This run uses the IHP SG13G2 PDK with a modified .lib file. The gates' delay, capacitance and power values were changed, so the results differ from those of the original IHP SG13G2. The other PDK files (.lef, .gds, wire RC) are unchanged.

**src/rtl/seq_order_checker_step_cmp.sv**
```systemverilog
// Combinational step comparator: is x one step above, one step below, or
// equal to the previous symbol. WRAP selects whether modulo wrap counts.
module seq_step_cmp #(
    parameter int unsigned W    = 3,
    parameter bit          WRAP = 1'b1
) (
    input  logic [W-1:0] last,
    input  logic [W-1:0] x,
    output logic         up,
    output logic         dn,
    output logic         same
);

    logic [W-1:0] inc;
    logic [W-1:0] dec;

    // Neighbour values and the wrap exclusions at the range ends.
    always_comb begin
        inc  = last + W'(1);
        dec  = last - W'(1);
        up   = (x == inc);
        dn   = (x == dec);
        same = (x == last);
        if (!WRAP) begin
            if (last == '1) up = 1'b0;
            if (last == '0) dn = 1'b0;
        end
    end

endmodule

```
**config.mk**
```make
export PLATFORM = ihp-sg13g2
export DESIGN_NAME = seq_step_cmp
export DESIGN_NICKNAME = d
export VERILOG_FILES = /design/src/rtl/seq_order_checker_step_cmp.sv
export SDC_FILE = /design/constraint.sdc
export NUM_CORES = 1
export LEC_CHECK = 0
export BUFFER_PORTS_ARGS = -buffer_cell sg13g2_buf_2
export CAP_MARGIN = 30
export CORE_AREA = 20 20 83 86
export DETAILED_ROUTE_END_ITERATION = 16
export DIE_AREA = 0 0 103 106
export GPL_TIMING_DRIVEN = 0
export LIB_FILES = /design/modified/sg13g2_stdcell_typ_1p20V_25C.lib
export PLACE_DENSITY_LB_ADDON = 0.1
export SYNTH_ARGS = -nofsm -noshare
export SYNTH_HDL_FRONTEND = slang
export SYNTH_SLANG_ARGS = --single-unit
```
**constraint.sdc**
```tcl
create_clock -name vclk -period 0.8
set_input_delay 0.04 -clock vclk [all_inputs]
set_output_delay 0.04 -clock vclk [all_outputs]
set_load 0.02 [all_outputs]
```
**ihp-sg13g2_excerpts/config.mk**
```make
# From ihp-sg13g2/config.mk (excerpt)
# The design's config.mk overrides what is set with ?=.
export DONT_USE_CELLS += \
sg13g2_lgcp_1 \
sg13g2_sighold \
sg13g2_slgcp_1 \
sg13g2_dfrbp_2
export CORE_MARGIN ?= 17.5
export PLACE_DENSITY ?= 0.65
export MIN_ROUTING_LAYER    ?= Metal2
export MAX_ROUTING_LAYER    ?= Metal5
```
**ihp-sg13g2_excerpts/tech.lef**
```lef
# From ihp-sg13g2/lef/sg13g2_tech.lef (excerpt)
LAYER Metal1
  TYPE ROUTING ;
  DIRECTION HORIZONTAL ;
  PITCH 0.42 ;
  WIDTH 0.16 ;
END Metal1
LAYER Metal2
  TYPE ROUTING ;
  DIRECTION VERTICAL ;
  PITCH 0.48 ;
  WIDTH 0.20 ;
END Metal2
LAYER Metal3
  TYPE ROUTING ;
  DIRECTION HORIZONTAL ;
  PITCH 0.42 ;
  WIDTH 0.20 ;
END Metal3
LAYER Metal4
  TYPE ROUTING ;
  DIRECTION VERTICAL ;
  PITCH 0.48 ;
  WIDTH 0.20 ;
END Metal4
LAYER Metal5
  TYPE ROUTING ;
  DIRECTION HORIZONTAL ;
  PITCH 0.42 ;
  WIDTH 0.20 ;
END Metal5
# From ihp-sg13g2/lef/sg13g2_stdcell.lef (excerpt)
SITE CoreSite
  CLASS CORE ;
  SIZE 0.48 BY 3.78 ;
END CoreSite
```
**ihp-sg13g2_excerpts/setRC.tcl**
```tcl
# From ihp-sg13g2/setRC.tcl (excerpt)
# kohm/um and pF/um, for estimates until the routed wires are extracted.
set_layer_rc -layer Metal2 -resistance 2.53519E-03 -capacitance 1.69121E-04
set_layer_rc -layer Metal3 -resistance 1.54329E-03 -capacitance 1.82832E-04
set_layer_rc -layer Metal4 -resistance 6.31424E-04 -capacitance 1.66454E-04
set_layer_rc -layer Metal5 -resistance 6.84051E-04 -capacitance 8.57431E-05
set_wire_rc -signal -resistance 2.07259E-03 -capacitance 1.73072E-04
set_wire_rc -clock -resistance 2.48603E-03 -capacitance 1.44812E-04
```
**ihp-sg13g2_excerpts/modified/cells.lib**
```liberty
/* modified .lib: these are not the original PDK's values */
/* An excerpt, not the whole library; the values are the modified ones that the flow read. It holds,
   for a selection of cell families, the type with the most total area after synthesis of the first
   run. It also covers part of the worst setup path after synthesis of the first run. Some of that
   path's arcs have their delay table, with only the index points near the path's slews and loads.
   Further tables are examples, with their first few index points only. Other cells, attributes and
   tables are omitted. */
/* /design/modified/sg13g2_stdcell_typ_1p20V_25C.lib (modified) */
library (sg13g2_stdcell_typ_1p20V_25C) {
  delay_model : table_lookup;
  capacitive_load_unit (1,pf);
  leakage_power_unit : "1pW";
  time_unit : "1ns";
  voltage_unit : "1V";
  nom_voltage : 1.2;
  power_lut_template (POWER_7x7ds1) {
    variable_1 : input_transition_time;
    variable_2 : total_output_net_capacitance;
  }
  lu_table_template (TIMING_DELAY_7x7ds1) {
    variable_1 : input_net_transition;
    variable_2 : total_output_net_capacitance;
  }
  cell (sg13g2_a221oi_1) {
    area : 14.5152;
    cell_leakage_power : 66.2995;
    pin (Y) {
      direction : "output";
      function : "!((A1*A2)+(B1*B2)+C1)";
      timing () {
        related_pin : "A1";
        timing_sense : negative_unate;
        timing_type : combinational;
        cell_rise (TIMING_DELAY_7x7ds1) {
          index_1 ("0.0186, 0.0966, 0.174");
          index_2 ("0.001, 0.0234");
          values ( \
            "0.116401, 0.335012", \
            "0.147299, 0.368202", \
            "0.168744, 0.393221" \
          );
        }
      }
    }
    pin (A1) {
      direction : "input";
      capacitance : 0.00332254;
    }
    pin (A2) {
      direction : "input";
      capacitance : 0.00336277;
    }
    pin (B1) {
      direction : "input";
      capacitance : 0.00327547;
    }
    pin (B2) {
      direction : "input";
      capacitance : 0.00338306;
    }
    pin (C1) {
      direction : "input";
      capacitance : 0.00319861;
    }
  }
  cell (sg13g2_and3_1) {
    area : 12.7008;
    cell_leakage_power : 73.331;
    pin (X) {
      direction : "output";
      function : "(A*B*C)";
      timing () {
        related_pin : "A";
        timing_sense : positive_unate;
        timing_type : combinational;
        cell_rise (TIMING_DELAY_7x7ds1) {
          index_1 ("0.0186, 0.0966, 0.174");
          index_2 ("0.001, 0.0234");
          values ( \
            "0.114174, 0.210195", \
            "0.154559, 0.251229", \
            "0.183958, 0.282578" \
          );
        }
      }
    }
    pin (A) {
      direction : "input";
      capacitance : 0.00266251;
    }
    pin (B) {
      direction : "input";
      capacitance : 0.00264013;
    }
    pin (C) {
      direction : "input";
      capacitance : 0.0026486;
    }
  }
  cell (sg13g2_mux2_2) {
    area : 19.9584;
    cell_leakage_power : 129.903;
    pin (X) {
      direction : "output";
      function : "(!S*A0)+(S*A1)";
      timing () {
        related_pin : "A0";
        timing_sense : positive_unate;
        timing_type : combinational;
        cell_rise (TIMING_DELAY_7x7ds1) {
          index_1 ("0.0186, 0.0966");
          index_2 ("0.001, 0.0468");
          values ( \
            "0.0729092, 0.135887", \
            "0.103428, 0.166768" \
          );
        }
      }
      internal_power () {
        related_pin : "S";
        rise_power (POWER_7x7ds1) {
          index_1 ("0.0186, 0.0966");
          index_2 ("0.001, 0.0468");
          values ( \
            "0.00936765, 0.00993041", \
            "0.00934385, 0.00986683" \
          );
        }
      }
    }
    pin (A0) {
      direction : "input";
      capacitance : 0.0033265;
    }
    pin (A1) {
      direction : "input";
      capacitance : 0.00345032;
    }
    pin (S) {
      direction : "input";
      capacitance : 0.00605062;
    }
  }
  cell (sg13g2_nand2_2) {
    area : 10.8864;
    pin (Y) {
      direction : "output";
      function : "!(A*B)";
      timing () {
        related_pin : "A";
        timing_sense : negative_unate;
        timing_type : combinational;
        cell_fall (TIMING_DELAY_7x7ds1) {
          index_1 ("0.0966, 0.174, 0.3294, 0.6408");
          index_2 ("0.001, 0.0468, 0.078");
          values ( \
            "0.0695898, 0.242936, 0.339183", \
            "0.0864569, 0.294355, 0.396508", \
            "0.10916, 0.375256, 0.494673", \
            "0.142058, 0.495825, 0.647414" \
          );
        }
      }
    }
    pin (A) {
      direction : "input";
      capacitance : 0.00547979;
    }
    pin (B) {
      direction : "input";
      capacitance : 0.00559887;
    }
  }
  cell (sg13g2_nand2b_1) {
    area : 9.072;
    cell_leakage_power : 97.7497;
    pin (Y) {
      direction : "output";
      function : "!(!A_N*B)";
    }
    pin (A_N) {
      direction : "input";
      capacitance : 0.00219734;
    }
    pin (B) {
      direction : "input";
      capacitance : 0.00296486;
    }
  }
  cell (sg13g2_nor2b_1) {
    area : 9.072;
    cell_leakage_power : 80.76;
    pin (Y) {
      direction : "output";
      function : "!(A+!B_N)";
      internal_power () {
        related_pin : "B_N";
        rise_power (POWER_7x7ds1) {
          index_1 ("0.0186, 0.0966, 0.174");
          index_2 ("0.001, 0.0234, 0.039");
          values ( \
            "0.00554462, 0.00575716, 0.00574199", \
            "0.00541801, 0.00569007, 0.00580912", \
            "0.00537563, 0.00562552, 0.00563419" \
          );
        }
      }
    }
    pin (A) {
      direction : "input";
      capacitance : 0.00318659;
    }
    pin (B_N) {
      direction : "input";
      capacitance : 0.00246986;
    }
  }
  cell (sg13g2_nor3_1) {
    area : 9.072;
    pin (Y) {
      direction : "output";
      function : "!(A+B+C)";
      timing () {
        related_pin : "A";
        timing_sense : negative_unate;
        timing_type : combinational;
        cell_rise (TIMING_DELAY_7x7ds1) {
          index_1 ("0.0186, 0.0966");
          index_2 ("0.001, 0.0234");
          values ( \
            "0.102867, 0.369307", \
            "0.137136, 0.405999" \
          );
        }
      }
    }
    pin (A) {
      direction : "input";
      capacitance : 0.00328197;
    }
    pin (B) {
      direction : "input";
      capacitance : 0.00329426;
    }
    pin (C) {
      direction : "input";
      capacitance : 0.00315965;
    }
  }
  cell (sg13g2_xnor2_1) {
    area : 14.5152;
    cell_leakage_power : 85.6975;
    pin (Y) {
      direction : "output";
      function : "!(A^B)";
      timing () {
        related_pin : "A";
        timing_sense : non_unate;
        timing_type : combinational;
        cell_rise (TIMING_DELAY_7x7ds1) {
          index_1 ("0.0186, 0.0966");
          index_2 ("0.001, 0.0234");
          values ( \
            "0.0728908, 0.249796", \
            "0.109797, 0.292901" \
          );
        }
      }
      internal_power () {
        related_pin : "B";
        rise_power (POWER_7x7ds1) {
          index_1 ("0.0186, 0.0966");
          index_2 ("0.001, 0.0234");
          values ( \
            "0.00811375, 0.00808003", \
            "0.00776982, 0.00793062" \
          );
        }
      }
    }
    pin (A) {
      direction : "input";
      capacitance : 0.00747698;
    }
    pin (B) {
      direction : "input";
      capacitance : 0.00676745;
    }
  }
}
```
# results with the modified .lib
# Use of the excerpt's cells after synthesis of the first run
[synth_cell_usage] cell="nor2b_1" count=4 area_um2=36.3
[synth_cell_usage] cell="xnor2_1" count=2 area_um2=29.0
[synth_cell_usage] cell="mux2_2" count=1 area_um2=20.0
[synth_cell_usage] cell="nand2b_1" count=2 area_um2=18.1
[synth_cell_usage] cell="a221oi_1" count=1 area_um2=14.5
[synth_cell_usage] cell="and3_1" count=1 area_um2=12.7
[synth_cell_usage] cell="nand2_2" count=1 area_um2=10.9
[synth_cell_usage] cell="nor3_1" count=1 area_um2=9.1
[synth_cell_usage] cell="other types (3)" count=3 area_um2=36.3
[synth_cell_usage] cell="all cells" count=16 area_um2=186.9

# Cell delays on the worst setup path before layout of the first run
# No wires, ideal clock.
[synth_path_start] path_kind="input to output" input_arrival_ns=0.0400
[synth_path_arcs] cell="xnor2_1" arc="A -> Y" edges="fall -> rise" input_slew_ns=0.0000 load_cap_pF=0.0143 arc_delay_ns=0.1685
[synth_path_arcs] cell="nand2_2" arc="A -> Y" edges="rise -> fall" input_slew_ns=0.1952 load_cap_pF=0.0033 arc_delay_ns=0.1005
[synth_path_arcs] cell="nor3_1" arc="A -> Y" edges="fall -> rise" input_slew_ns=0.0735 load_cap_pF=0.0200 arc_delay_ns=0.3544
[synth_capture] t_arrival_ns=0.6635 t_required_ns=0.7600 setup_slack_ns=0.0965

# results with the modified .lib
==> results of run 1 <==
[timing repair]
action / CTS / global route
setup endpoints to repair: 3 / 3
pin swaps: 4 / 0
gates resized for setup: 9 / 2
gates cloned: 0 / 0
setup buffers: 1 / 1
[worst max-delay path, delay by kind of cell]
| kind | cells | cell delay [ps] |
|---|---|---|
| AO/OA/AOI/OAI | 1 | 120 |
| buffers and inverters | 2 | 210 |
| AND/OR/NAND/NOR | 1 | 220 |
| XOR/XNOR | 1 | 220 |
[synth_stat cells (all sizes together)]
master / count / area [um2]
mux2: 1 / 20.0
xor2: 1 / 14.5
nand2b: 2 / 18.1
nand2: 1 / 10.9
nor3: 1 / 9.07
xnor2: 2 / 29.0
nor2b: 4 / 36.3
and3: 1 / 12.7
a21oi: 1 / 9.07
a221oi: 1 / 14.5
a21o: 1 / 12.7
[final cells by class]
| type | instances | area, um2 | area share (%) |
|---|---|---|---|
| repair buffers | 11 | 212 | 50.6 |
| multi-input cells | 16 | 207 | 49.4 |
[path summary, 6_finish.rpt]
kind,endpoint,start
setup / recovery,up,last[2]
hold / removal,dn,x[2]
[cells by family (layout without fill, tap and decap cells)]
logic type	Yosys count	after routing
AND/OR/NAND/NOR	9	9
AO/OA/AOI/OAI	3	3
XOR/XNOR	3	3
multiplexers	1	1
buffers and inverters	0	11
[power by group through the flow]
stage / sequential [mW] / combinational (mW) / clock, mW
after global placement: 0 / 0.0711 / 0
after floorplan: 0 / 0.0443 / 0
after detailed placement: 0 / 0.0725 / 0
after CTS: 0 / 0.0973 / 0
after global routing: 0 / 0.110 / 0
[layer usage]
metal   wire length (um)  up-vias  global-route usage (%)
Metal1                 -       78                       -
Metal2               156       66                   0.690
Metal3               483        0                    2.01
Metal4                 0        0                       0
Metal5                 0        -                       0
[layout by cell type (no fill, tap or decap), drive strengths merged]
master / instances
a21o: 1
and3: 1
a21oi: 1
nor3: 1
buf: 11
nand2b: 2
a221oi: 1
xor2: 1
mux2: 1
nand2: 1
xnor2: 2
nor2b: 4
[through the flow]
step	hold slack [ps]	cells	setup TNS [ps]	cell area, um2
detailed placement	529	25	-238	269
global placement	521	25	-175	269
CTS	507	26	-61.6	385
floorplan	306	16	0	187
finish	504	27	-77.2	419
global route	517	27	-204	419
==> metrics.csv, run 1 <==
stage;metric;value;unit
layout;clock buffer count;0;
power;leading power group;combinational logic;
die;Top-Level Pins;9;
layout;Nets;35;
route;initial detailed-routing violation count;1;
sta;Final min period;852;ps
sta;final setup violating endpoints;3;
setup_path;Startpoint Class;primary input;
synthesis;syn avg cell area;11.7;um2
setup_path;Crit Path Category;primary input to output port;
power;Leak Pwr;141;nW
power;switching part of the total power;40.7;%
layout;area grow syn2layout;124;%
synthesis;Post-Syn Nets;22;
die;core box area;3770;um2
power;PwrDens;250;nW/um2
placement;DP HPWL;546;um
setup_path;Arrival @ worst endpoint;810;ps
layout;share of post-route cells with drive strength above 1;55.6;%
die;die area;10900;um2
die;Die Y;106;um
layout;n_diodes;0;
route;Routed WL;640;um
power;switching power;0.0427;mW
sta;Max Freq;1170;MHz
synthesis;sequential cell area fraction in the yosys report;0;%
setup_path;slowest CP cell;xnor2_1;
route;Vias/cell;5.33;
synthesis;Yosys cell types;11;
sta;max-fanout violation count;0;
synthesis;post-synthesis simple-gate area fraction;46.6;%
layout;filler cell count;293;
layout;Core Util, Final;11.1;%
route;post-route antenna net violation count;0;
run_status;outcome;finished with violations;
layout;FF/Latch Area;0;um2
power;Power Total;0.105;mW
synthesis;xor and xnor area share after synthesis;23.3;%
sta;crit share post-route;107;%
sta;RSZ-0062 raised after global routing;true;
synthesis;mapped cell area;187;um2
layout;sequential cell count;0;
setup_path;critical path required time;760;ps
route;DR vias;144;
global_routing;maximum number of pins on one net before global-route repair;5;
route;drt wl/cell;23.7;um
placement;DP Worst Slack;-114;ps
setup_path;Worst path max stage delay;220;ps
sta;worst rel slew slack;90.0;%
run_status;failing checks;setup timing;
global_routing;first-pass GRT wire length;900;um
sta;Slew @ Worst Pin;251;ps
synthesis;fraction of the mapped netlist area in compound gates;19.4;%
synthesis;mux contribution to synthesized area;10.7;%
flow_run;# Max-Cap Violations;0;
die;Die W;103;um
route;drt drc;0;
min_path;HP Class;primary input to output port;
min_path;Worst Hold Depth;4;
global_routing;vias in the first global route;167;
synthesis;synth warn;0;
placement;Buffers on Ports;9;
power;Comb pwr share;99.9;%
setup_path;crit path cell chain;buf_16 > xnor2_1 > and3_1 > a21o_1 > buf_8;
power;combinational power;0.105;mW
synthesis;largest family of logic cells by synthesized area;simple AND/OR/NAND/NOR gates;
die;Tapcells;0;
setup_path;CP Capture Type;output port;
die;initial core utilization;4.95;%
sta;Pins Over Slew Limit;0;
power;Sequential Power Share;0;%
route;DR pass1 iterations;2;
global_routing;grt ovf;0;
sta;final worst slack;-52.2;ps
setup_path;worst-path fanout max;3;
global_routing;antenna violations before repair;0;
synthesis;Cells after Synth;16;
power;peak supply drop;0.786;mV
power;sequential group power;0;mW
sta;Final Hold Fails;0;
clock_tree;hold_buf cts;0;
die;row cnt;16;
global_routing;GRT Overall Usage;0.732;%
power;P_int;0.0620;mW
placement;GPL Wtd Cong;0.527;
Note: power is estimated with default switching activity, not from simulation.
==> run 2, diff against run 1 <==
--- a/config.mk
+++ b/config.mk
@@ -12,6 +12,7 @@
 export DIE_AREA = 0 0 103 106
 export GPL_TIMING_DRIVEN = 0
 export LIB_FILES = /design/modified/sg13g2_stdcell_typ_1p20V_25C.lib
+export MAX_ROUTING_LAYER = Metal4
 export PLACE_DENSITY_LB_ADDON = 0.1
 export SYNTH_ARGS = -nofsm -noshare
 export SYNTH_HDL_FRONTEND = slang
# results with the modified .lib
==> metrics.csv, run 2 (same netlist as run 1, synthesis figures left out) <==
stage;metric;value;unit;change
placement;GPL Wtd Cong;0.660;;+25%
power;sequential group power;0;mW;
layout;commonest non-fill, non-tap cell in the layout;buf_2;;
sta;Final Hold Fails;0;;unchanged
layout;multi-input logic area;207;um2;unchanged
layout;share of post-route cells with drive strength above 1;55.6;%;unchanged
power;leading power group;combinational logic;;
sta;Final min period;846;ps;-6.70 ps
die;die area;10900;um2;unchanged
placement;Buffers on Ports;9;;unchanged
power;switching power;0.0424;mW;-0.65%
sta;Slew @ Worst Pin;251;ps;+0.00548 ps
layout;clock buffer count;0;;unchanged
die;Die Y;106;um;unchanged
sta;worst rel slew slack;90.0;%;about the same
power;PwrDens;250;nW/um2;-0.27%
setup_path;Startpoint Class;primary input;;
layout;n_diodes;0;;unchanged
global_routing;antenna violations before repair;0;;unchanged
setup_path;Crit Path Category;primary input to output port;;
route;post-route antenna net violation count;0;;unchanged
power;Comb pwr share;99.9;%;about the same
run_status;outcome;finished with violations;;
die;Die W;103;um;unchanged
power;P_int;0.0620;mW;about the same
layout;Nets;35;;unchanged
die;initial core utilization;4.95;%;unchanged
placement;DP HPWL;546;um;unchanged
power;switching part of the total power;40.6;%;-0.16 points
setup_path;CP Capture Type;output port;;
power;Sequential Power Share;0;%;unchanged
route;Vias/cell;5.33;;unchanged
flow_run;# Max-Cap Violations;0;;unchanged
placement;DP Worst Slack;-114;ps;unchanged
route;DR vias;144;;unchanged
setup_path;critical path required time;760;ps;about the same
global_routing;maximum number of pins on one net before global-route repair;5;;unchanged
route;initial detailed-routing violation count;1;;unchanged
setup_path;Arrival @ worst endpoint;810;ps;about the same
layout;Core Util, Final;11.1;%;unchanged
die;Tapcells;0;;unchanged
layout;area grow syn2layout;124;%;unchanged
route;drt wl/cell;23.7;um;unchanged
global_routing;vias in the first global route;168;;+0.60%
sta;max-fanout violation count;0;;unchanged
layout;FF/Latch Area;0;um2;unchanged
sta;final worst slack;-45.5;ps;+6.70 ps
run_status;failing checks;setup timing;;
sta;Pins Over Slew Limit;0;;unchanged
layout;Final Cell Area;419;um2;unchanged
power;peak supply drop;0.783;mV;-0.43%
sta;final setup violating endpoints;3;;unchanged
sta;TNS Setup;-67.2;ps;+9.99 ps
die;row cnt;16;;unchanged
die;Top-Level Pins;9;;unchanged
power;Leak Pwr;141;nW;unchanged
global_routing;grt ovf;0;;unchanged
setup_path;worst-path fanout max;3;;unchanged
die;core box area;3770;um2;unchanged
layout;sequential cell count;0;;unchanged
route;Routed WL;640;um;unchanged
placement;Placed Area;269;um2;unchanged
global_routing;first-pass GRT wire length;900;um;unchanged
route;drt drc;0;;unchanged
sta;Max Freq;1180;MHz;+0.79%
clock_tree;hold_buf cts;0;;unchanged
min_path;HP Class;primary input to output port;;
global_routing;GRT Overall Usage;1.03;%;+0.30 points
route;DR pass1 iterations;2;;unchanged
layout;most frequent cells in the layout;4 x buf_2, 3 x buf_8;;
sta;RSZ-0062 raised after global routing;true;;
layout;filler cell count;293;;unchanged
sta;crit share post-route;106;%;-0.84 points
power;combinational power;0.104;mW;about the same
==> run 2: metal layers <==
layer	share of wire, %	global-route usage [%]	wire (um)
Metal5	0	-	0
Metal4	0	0	0
Metal3	75	2.01	483
Metal2	24	0.690	156
==> run 2: power groups by stage <==
stage,clock [mW],sequential [mW],combinational [mW]
5_1_grt,0,0,0.110
2_1_floorplan,0,0,0.0443
4_1_cts,0,0,0.0973
3_3_place_gp,0,0,0.0711
3_5_place_dp,0,0,0.0725
==> run 2: critical path: stages <==
cell and delay (ps):
buf_16 80, xnor2_1 220, mux2_2 190, a21o_1 140, buf_8 130
==> run 2: final cells by class <==
cell class,count,share of cell area [%]
Timing Repair Buffer,11,50.6
Multi-Input combinational cell,16,49.4
==> run 2: final timing paths <==
check	depth (start not counted)	endpoint	start	slack [ps]
worst max-delay path	5	up	last[2]	-50
worst min-delay path	4	dn	x[2]	500
==> run 2: through the flow <==
step	total power, mW	cells	hold slack, ps
after global placement	0.0711	25	521
after floorplan	0.0443	16	306
after detailed placement	0.0725	25	529
after global routing	0.110	27	517
final	0.105	27	504
after CTS	0.0973	26	507
==> run 2: what timing repair did <==
action	4_1_cts	5_1_grt
pin swaps	4	0
endpoints found under the setup margin	3	3
gates resized for setup	9	2
setup buffers	1	1
==> run 3, diff against run 2 <==
--- a/config.mk
+++ b/config.mk
@@ -14,6 +14,7 @@
 export LIB_FILES = /design/modified/sg13g2_stdcell_typ_1p20V_25C.lib
 export MAX_ROUTING_LAYER = Metal4
 export PLACE_DENSITY_LB_ADDON = 0.1
+export SKIP_LAST_GASP = 1
 export SYNTH_ARGS = -nofsm -noshare
 export SYNTH_HDL_FRONTEND = slang
 export SYNTH_SLANG_ARGS = --single-unit
# results with the modified .lib
==> metrics.csv, run 3 (same netlist as run 1, synthesis figures left out) <==
stage;metric;value;unit;change
run_status;outcome;finished with violations;;
run_status;failing checks;setup timing;;
global_routing;Metal2 track demand over resource;0.690;%;unchanged
route;Vias/cell;5.33;;unchanged
layout;Post-Layout Cell Count;27;;unchanged
sta;WHS;498;ps;-6.78 ps
die;Die Y;106;um;unchanged
power;Leak Pwr;142;nW;+0.68%
placement;Placed Area;269;um2;unchanged
global_routing;first-pass GRT wire length;900;um;unchanged
layout;multi-input logic area;201;um2;-2.6%
die;Top-Level Pins;9;;unchanged
global_routing;Metal3 Track Usage GR;2.01;%;unchanged
setup_path;Startpoint Class;primary input;;
placement;DP Worst Slack;-114;ps;unchanged
layout;Nets;35;;unchanged
power;switching power;0.0401;mW;-5.5%
global_routing;GRT Overall Usage;1.03;%;unchanged
power;Sequential Power Share;0;%;unchanged
sta;Slew @ Worst Pin;251;ps;+0.00477 ps
setup_path;Crit Path Category;primary input to output port;;
global_routing;GRT busiest layer;Metal3;;
die;die area;10900;um2;unchanged
sta;final worst slack;-45.5;ps;-0.00370 ps
route;drt drc;0;;unchanged
global_routing;vias in the first global route;168;;unchanged
power;combinational power;0.0974;mW;-6%
layout;most frequent cells in the layout;4 x buf_2, 4 x buf_8;;
sta;worst rel slew slack;90.0;%;about the same
route;DR pass1 iterations;2;;unchanged
sta;Final Hold Fails;0;;unchanged
power;switching part of the total power;41.1;%;+0.53 points
global_routing;maximum number of pins on one net before global-route repair;5;;unchanged
sta;RSZ-0062 raised after global routing;true;;
sta;TNS Setup;-61.8;ps;+5.39 ps
layout;FF/Latch Area;0;um2;unchanged
sta;Final min period;846;ps;+0.00370 ps
layout;n_diodes;0;;unchanged
min_path;Worst Hold Depth;4;;unchanged
power;P_int;0.0573;mW;-7.5%
power;PwrDens;249;nW/um2;-0.22%
power;Power Total;0.0976;mW;-6.7%
die;Die W;103;um;unchanged
sta;Max Freq;1180;MHz;unchanged
min_path;HP Class;primary input to output port;;
route;Routed WL;604;um;-5.6%
setup_path;worst-path fanout max;3;;unchanged
die;Tapcells;0;;unchanged
clock_tree;hold_buf cts;0;;unchanged
sta;max-fanout violation count;0;;unchanged
setup_path;Arrival @ worst endpoint;810;ps;about the same
placement;Placed Cells incl. Taps;25;;unchanged
global_routing;grt Metal4 use;0;%;unchanged
setup_path;CP Capture Type;output port;;
layout;Core Util, Final;10.4;%;-0.72 points
layout;share of post-route cells with drive strength above 1;51.9;%;-3.7 points
sta;final setup violating endpoints;2;;-1
die;row cnt;16;;unchanged
layout;sequential cell count;0;;unchanged
route;post-route antenna net violation count;0;;unchanged
setup_path;critical path required time;760;ps;about the same
layout;Final Cell Area;392;um2;-6.5%
sta;Pins Over Slew Limit;0;;unchanged
route;DR vias;144;;unchanged
route;drt wl/cell;22.4;um;-5.6%
die;initial core utilization;4.95;%;unchanged
layout;area grow syn2layout;110;%;
placement;DP HPWL;546;um;unchanged
placement;Buffers on Ports;9;;unchanged
layout;clock buffer count;0;;unchanged
power;Comb pwr share;99.9;%;about the same
placement;GPL Wtd Cong;0.660;;unchanged
power;leading power group;combinational logic;;
power;peak supply drop;0.757;mV;-3.3%
global_routing;antenna violations before repair;0;;unchanged
power;sequential group power;0;mW;
die;core box area;3770;um2;unchanged
global_routing;grt ovf;0;;unchanged
route;initial detailed-routing violation count;1;;unchanged
sta;crit share post-route;106;%;about the same
layout;filler cell count;293;;unchanged
flow_run;# Max-Cap Violations;0;;unchanged
-- run 3: changes by cell type in the layout (fill, tap and decap cells not counted) --
cell / delta
a21oi_2: -1
a21oi_1: +1
buf_8: +1
buf_16: -1
-- run 3: worst paths after layout --
| kind | from | end |
|---|---|---|
| max | last[2] | up |
| min | x[2] | dn |
-- run 3: layout make-up --
type / count / area share [%]
repair buffers: 11 / 48.6
multi-input cells: 16 / 51.4
-- run 3: power by group through the flow --
| stage | logic, mW | clock network [mW] | registers [mW] |
|---|---|---|---|
| after CTS | 0.0973 | 0 | 0 |
| after detailed placement | 0.0725 | 0 | 0 |
| after global placement | 0.0711 | 0 | 0 |
| after floorplan | 0.0443 | 0 | 0 |
| after global routing | 0.104 | 0 | 0 |
-- run 3: critical path: stages --
cell,delay [ps]
buf_16,80
xnor2_1,220
mux2_2,190
a21o_1,140
buf_8,130
-- run 3: timing repair --
action                                  4_1_cts  5_1_grt
pin swaps                                     4        0
setup buffers                                 1        1
resized for setup                             9        0
endpoints found under the setup margin        3        3
-- run 3: routing by layer --
layer   up-vias  wire length [um]  share of wire [%]
Metal4        0                 0                  0
Metal2       66               134                 22
Metal5        -                 0                  0
Metal1       78                 -                  -
Metal3        0               470                 78
